<file path="src/rtl/modulo_adder_pkg.sv">
// Shared arithmetic helpers for small datapath leaves: ceiling log2 and an
// exact modular reduction usable at elaboration time or in combinational logic.
package modulo_adder_pkg;

   localparam int MAX_WIDTH = 32;

   function automatic int clog2(input longint unsigned v);
      int             r;
      longint unsigned p;
      r = 0;
      p = 64'd1;
      while (p < v) begin
         p = p << 1;
         r = r + 1;
      end
      return r;
   endfunction

   // A modulus of zero means "no reduction"; otherwise a true remainder, exact
   // for any sum (not limited to sum < 2*modulus).
   function automatic logic [63:0] mod_reduce(input logic [63:0] sum,
                                              input logic [63:0] modulus);
      if (modulus == 64'd0) begin
         return sum;
      end
      return sum % modulus;
   endfunction

endpackage

</file>
<file path="src/rtl/modulo_adder_if.sv">
// Operand/result bundle for modulo_adder. in_valid qualifies a/b for one edge;
// there is no ready: every valid pair is accepted, out_valid qualifies y.
interface modulo_adder_if #(
   parameter int WIDTH = 2
) ();

   logic             in_valid;
   logic [WIDTH-1:0] a;
   logic [WIDTH-1:0] b;
   logic [WIDTH:0]   y;
   logic             out_valid;

   modport master (
      output in_valid,
      output a,
      output b,
      input  y,
      input  out_valid
   );

   modport slave (
      input  in_valid,
      input  a,
      input  b,
      output y,
      output out_valid
   );

endinterface

</file>
<file path="src/rtl/modulo_adder_mod_reduce.sv">
// Combinational reduction of a (WIDTH+1)-bit sum modulo MODULUS; MODULUS=0
// passes the sum through unchanged.
module modulo_adder_mod_reduce
   import modulo_adder_pkg::*;
#(
   parameter int              WIDTH   = 2,
   parameter longint unsigned MODULUS = 0
) (
   input  logic [WIDTH:0] i_sum,
   output logic [WIDTH:0] o_red
);

   localparam int SW = WIDTH + 1;

   assign o_red = SW'(mod_reduce(64'(i_sum), 64'(MODULUS)));

endmodule

</file>
<file path="src/rtl/modulo_adder.sv">
// Registered unsigned adder with optional modular reduction; result and
// out_valid appear one clock after an accepted operand pair.
module modulo_adder
   import modulo_adder_pkg::*;
#(
   parameter int              WIDTH   = 2,
   parameter longint unsigned MODULUS = 0
) (
   input  logic          clk,
   input  logic          rst_n,
   modulo_adder_if.slave bus
);

   if ((WIDTH < 1) || (WIDTH > MAX_WIDTH)) begin : g_bad_width
      $fatal(1, "modulo_adder: WIDTH must be in 1..32");
   end

   if (MODULUS > (64'd1 << (WIDTH + 1))) begin : g_bad_modulus
      $fatal(1, "modulo_adder: MODULUS must be 0 or in 1..2^(WIDTH+1)");
   end

   logic [WIDTH:0] w_sum;
   logic [WIDTH:0] w_red;
   logic [WIDTH:0] r_y;
   logic           r_out_valid;

   // Zero-extend before adding so the carry lands in the top bit.
   assign w_sum = {1'b0, bus.a} + {1'b0, bus.b};

   modulo_adder_mod_reduce #(
      .WIDTH   (WIDTH),
      .MODULUS (MODULUS)
   ) u_mod_reduce (
      .i_sum (w_sum),
      .o_red (w_red)
   );

   always_ff @(posedge clk or negedge rst_n) begin
      if (!rst_n) begin
         r_y         <= '0;
         r_out_valid <= 1'b0;
      end else begin
         r_out_valid <= bus.in_valid;
         if (bus.in_valid) begin
            r_y <= w_red;
         end
      end
   end

   assign bus.y         = r_y;
   assign bus.out_valid = r_out_valid;

endmodule

</file>
<file path="src/flat_wrapper.sv">
// flat-port wrapper written by rule: the top's interface ports become plain ports
module modulo_adder_flat import modulo_adder_pkg::*;
#(
   parameter int              WIDTH   = 2,
   parameter longint unsigned MODULUS = 0
)
  (clk, rst_n, bus_in_valid, bus_a, bus_b, bus_y, bus_out_valid);
  modulo_adder_if #(.WIDTH(WIDTH)) bus_i ();
  input  logic clk;
  input  logic rst_n;
  input wire logic [$bits(bus_i.in_valid)-1:0] bus_in_valid;
  input wire logic [$bits(bus_i.a)-1:0] bus_a;
  input wire logic [$bits(bus_i.b)-1:0] bus_b;
  output wire logic [$bits(bus_i.y)-1:0] bus_y;
  output wire logic [$bits(bus_i.out_valid)-1:0] bus_out_valid;
  assign bus_i.in_valid = bus_in_valid;
  assign bus_i.a = bus_a;
  assign bus_i.b = bus_b;
  assign bus_y = bus_i.y;
  assign bus_out_valid = bus_i.out_valid;
  modulo_adder #(.WIDTH(WIDTH), .MODULUS(MODULUS)) u_core (.clk(clk), .rst_n(rst_n), .bus(bus_i));
endmodule
</file>
<file path="config.mk">
export PLATFORM = ihp-sg13g2
export DESIGN_NAME = modulo_adder_flat
export DESIGN_NICKNAME = d
export VERILOG_FILES = /design/src/rtl/modulo_adder_pkg.sv /design/src/rtl/modulo_adder_if.sv /design/src/rtl/modulo_adder_mod_reduce.sv /design/src/rtl/modulo_adder.sv /design/src/flat_wrapper.sv
export SDC_FILE = /design/constraint.sdc
export NUM_CORES = 1
export LEC_CHECK = 0
export ABC_AREA = 1
export BUFFER_PORTS_ARGS = -buffer_cell sg13g2_buf_2
export CAP_MARGIN = 0
export CELL_PAD_IN_SITES_DETAIL_PLACEMENT = 1
export CELL_PAD_IN_SITES_GLOBAL_PLACEMENT = 2
export CORE_AREA = 24 24 87 90
export CTS_CLUSTER_DIAMETER = 100
export DETAILED_ROUTE_END_ITERATION = 7
export DIE_AREA = 0 0 111 114
export PLACE_DENSITY_LB_ADDON = 0.1
export SLEW_MARGIN = 5
export SYNTH_ARGS = -nofsm -noshare
export SYNTH_HDL_FRONTEND = slang
export SYNTH_SLANG_ARGS = --single-unit
</file>
<file path="constraint.sdc">
create_clock -name clk -period 0.8 [get_ports clk]
set_clock_uncertainty 0.05 [all_clocks]
set_input_delay 0.12 -clock clk [delete_from_list [all_inputs] [get_ports clk]]
set_output_delay 0.12 -clock clk [all_outputs]
set_load 0.05 [all_outputs]
</file>
Yosys cells after proc, flatten, opt, wreduce, memory -nomap -nowiden --
Cells that the tools add are included.
Storage, ports and cells: register bits 4, output and inout bits 4
Cells by class: add/subtract/negate cells 1
Operator list (number):
- 2-bit by 2-bit adder with 3-bit output | 1

Depth between registers and ports, before layout --
depth after elaboration 1, gate-level depth with buffers 5, mapped depth without buffers 5

Modules after synthesis --
A second synthesis with hierarchy kept.
Second synthesis, totals: cells, all modules 22, area total of the unflattened synthesis 381.0 µm²
By module, submodules not included:
- modulo_adder | instances 1, cells an instance 19, area each 359.3 µm²
- modulo_adder_mod_reduce | instances 1, cells an instance 3, area each 21.8 µm²

Worst setup path after synthesis --
No wires, ideal clock.
path kind flip-flop to flip-flop, start point register u_core.bus.y[0] (netlist name), end point register u_core.r_y[0] (netlist: u_core.bus.y[0]), arrival time 0.449 ns, data required time 0.632 ns, path slack 0.183 ns, stages on the path, launching flop included 2, buffers on the path 0, period minus slack after synthesis 0.617 ns, cells stage by stage dfrbpq_1 -> a21o_1
RTL lines:
- to (signal assigned) | line modulo_adder.sv:45 | r_y <= w_red;
- to (decl) | line modulo_adder.sv:24 | logic [WIDTH:0] r_y;

Worst setup path after layout --
start point register u_core.r_y[2] (netlist: u_core.bus.y[2]), end point output bus_y[2]
RTL lines:
- to (decl) | line flat_wrapper.sv:14 | output wire logic [$bits(bus_i.y)-1:0] bus_y;
No word-level cell between the ends.

==> impl_metrics.csv <==
group,metric,value,unit
status,status,"complete, no violations",
sta,fin_crit,0.639,ns
route,wire_per_inst,27.8,microns
setup_path,r2r-start,"u_core.bus.y[2]",
sta,worstMarginPinSlew,0.116,ns
yosys,ys.flop_type,"dfrbpq_1",
power,p_seq_share,57.9,%
route,drtIter0Drc,7,
cts,cts.sinks,4,
route,routed_wl,919,microns
route,drc,0,
placed_design,io_buffers,10,
cts,cts_buffer_depth,2,
route,wl_metal2,454,microns
worst_hold_path,min_path_type,"in2reg",
global_route,antenna_found_initial,0,
yosys,synth-seq-area-share,57.5,%
floorplanning,dieArea,12700,sq um
floorplanning,tap_cells,0,
route,num_vias,160,
setup_path,slowest_stage,"dfrbpq_1",
power,p_sw,115,uW
cts,insertion_delay,0.13,ns
cts,cts_hold_buffers,0,
setup_path,startpoint_type,"register",
flow_run,cap_viol_max_count,0,
yosys,yosysUniqueCellTypes,13,
power,p_clk_share,24.8,%
setup_path,reg2reg_depth,2,
yosys,syn_area,341,sq um
route,drt_pre_antenna_iters,2,
setup_path,cp.required,0.63,ns
sta,finalMaxSlewViolations,0,
layout,nets,42,
yosys,yosys_warnings,1,
cts,cts_tree,"done",
layout,final_util,12.1,%
cts,h-tree-depth,1,
floorplanning,die_height,114,microns
sta,drv_fanout,0,
floorplanning,ios,11,
setup_path,ff2ff_setup_slack,0.34,ns
cts,cts_resized,0,
floorplanning,num_rows,16,
global_route,track_usage,1.20,%
cts,post-cts-setup-buffers,0,
sta,fmax,1570,MHz
yosys,synth_nets,27,
layout,nFillCells,302,
power,ir_drop,0.000940,V
cts,root_buffer,"buf_2",
worst_hold_path,whs_path_depth,1,
floorplanning,core,3800,sq um
power,swShare,22.8,%
floorplanning,start_util,8.97,%
placed_design,dpl-instance-area,432,sq um
sta,hold_slack,0.0405,ns
setup_path,cp_top_family,"flip-flops",
sta,finalCritPeriodShare,79.8,%
global_route,grt_pass1_vias,197,
global_route,grt_max_degree,6,
yosys,synthTopCellsByArea,"dfrbpq_1 57%, nand2_1 8.5%, xnor2_1 4.3%",
sta,slew_headroom,95.4,%
route,ant_nets,0,
route,vias_per_cell,4.85,
floorplanning,die_w,111,microns
yosys,ys_top_cells_by_count,"4 x dfrbpq_1, 4 x nand2_1, 2 x inv_1",
power,power.internal,392,uW
sta,hold_viol,0,
placed_design,dpl.hpwl,804,microns
route,metal4_length,0,microns
sta,finalSetupViolations,0,
layout,finish.instance_area,459,sq um
yosys,synth_largest_area_cell,"dfrbpq_1",
sta,tns,0,ns
setup_path,critPathMaxStageDelay,0.18,ns
setup_path,timing.critical_path.buf_inv,1,
worst_hold_path,holdPathEnd,"u_core.bus.out_valid",
cts,path_clk_slew,0.03,ns
setup_path,worst-setup-path-type,"reg2out",
sta,rsz0062_at_grt,"false",
setup_path,end_kind,"primary output",
placed_design,post-place-cells,30,
yosys,synth_seq_cells,4,
power,power_leakage,0.206,uW
yosys,avgSynthCellArea,17.1,sq um
global_route,gr-total-overflow,0,
yosys,synthCells,20,
placed_design,globalplace.congestion,0.493,
setup_path,r2r_end,"u_core.bus.y[2]",
worst_hold_path,hold_path.startpoint,"bus_in_valid",
setup_path,cp_max_fo,2,
layout,area_growth,34.6,%
layout,n_antenna_cell,0,
layout,layout-drive-gt1-share,45.5,%
layout,stdcell_count,33,
global_route,grt_pass1_wl,1360,microns
yosys,yosys.area.top_type_share,57.5,%
setup_path,path_cells,"buf_2",
setup_path,cp.arrival,0.47,ns
power,p_comb_share,17.3,%
cts,numCtsBuffers,3,
route,wl_metal3,465,microns
power,powerDensity,1110,nW/um^2
## cells in the final DEF, fill, tap and decap left out, drive strengths merged
| cell type | count |
|---|---|
| xor2 | 1 |
| buf | 13 |
| a21oi | 1 |
| inv | 3 |
| dfrbpq | 4 |
| a21o | 1 |
| a22oi | 1 |
| nor3 | 1 |
| nand3 | 1 |
| nand2 | 5 |
| xnor2 | 1 |
| nor2 | 1 |
## logic make-up (layout without fill, tap and decap cells)
kind of cell | count (synthesis) | in the layout | synth area share [%]
XOR/XNOR | 2 | 2 | 8.51
AND/OR/NAND/NOR | 8 | 8 | 19.2
AO/OA/AOI/OAI | 3 | 3 | 9.56
flip-flops | 4 | 4 | 57.5
buffers and inverters | 3 | 16 | 5.32
## cell type report
class	instances	area, sq um	area share (%)
Multi-Input combinational cell	13	127	27.7
Sequential cell	4	196	42.7
Inverter	3	18.1	3.95
Clock buffer	3	27.2	5.93
Timing Repair Buffer	10	90.7	19.8
## state kept, by name, summed over array words and instances, names as in the netlist
name / cells
u_core.bus.out_valid: 1
u_core.bus.y: 3
## power by group through the flow
stage / logic [uW] / registers, uW / clock network [uW]
after floorplan: 20.3 / 328 / 0
after global placement: 92.0 / 297 / 0
after detailed placement: 91.4 / 296 / 0
after CTS: 91.4 / 294 / 133
after global routing: 98.4 / 295 / 145
final: 87.9 / 294 / 126
## through the flow
step	power (uW)	worst slack [ns]
after detailed placement	388	0.156
final	507	0.161
after CTS	519	0.140
after global routing	539	0.120
after global placement	389	0.149
after floorplan	348	0.183
## how the worst max path moves through the flow
stage	startpoint	slack (ns)	depth (start not counted)	end
CTS	u_core.bus.y[2]	0.14	1	bus_y[2]
floorplan	u_core.bus.y[0]	0.18	1	u_core.bus.y[0]
finish	u_core.bus.y[2]	0.16	1	bus_y[2]
global route	u_core.bus.y[1]	0.12	1	bus_y[1]
global placement	bus_b[1]	0.15	5	u_core.bus.y[1]
detailed placement	bus_in_valid	0.16	4	u_core.bus.y[0]
## routing by layer
metal	GRT usage (%)	vias up	share of wire, %
Metal5	0	-	0
Metal4	0	0	0
Metal3	2.05	0	51
Metal2	2.85	66	49
Metal1	-	94	-
(Power assumes the default switching activity.)
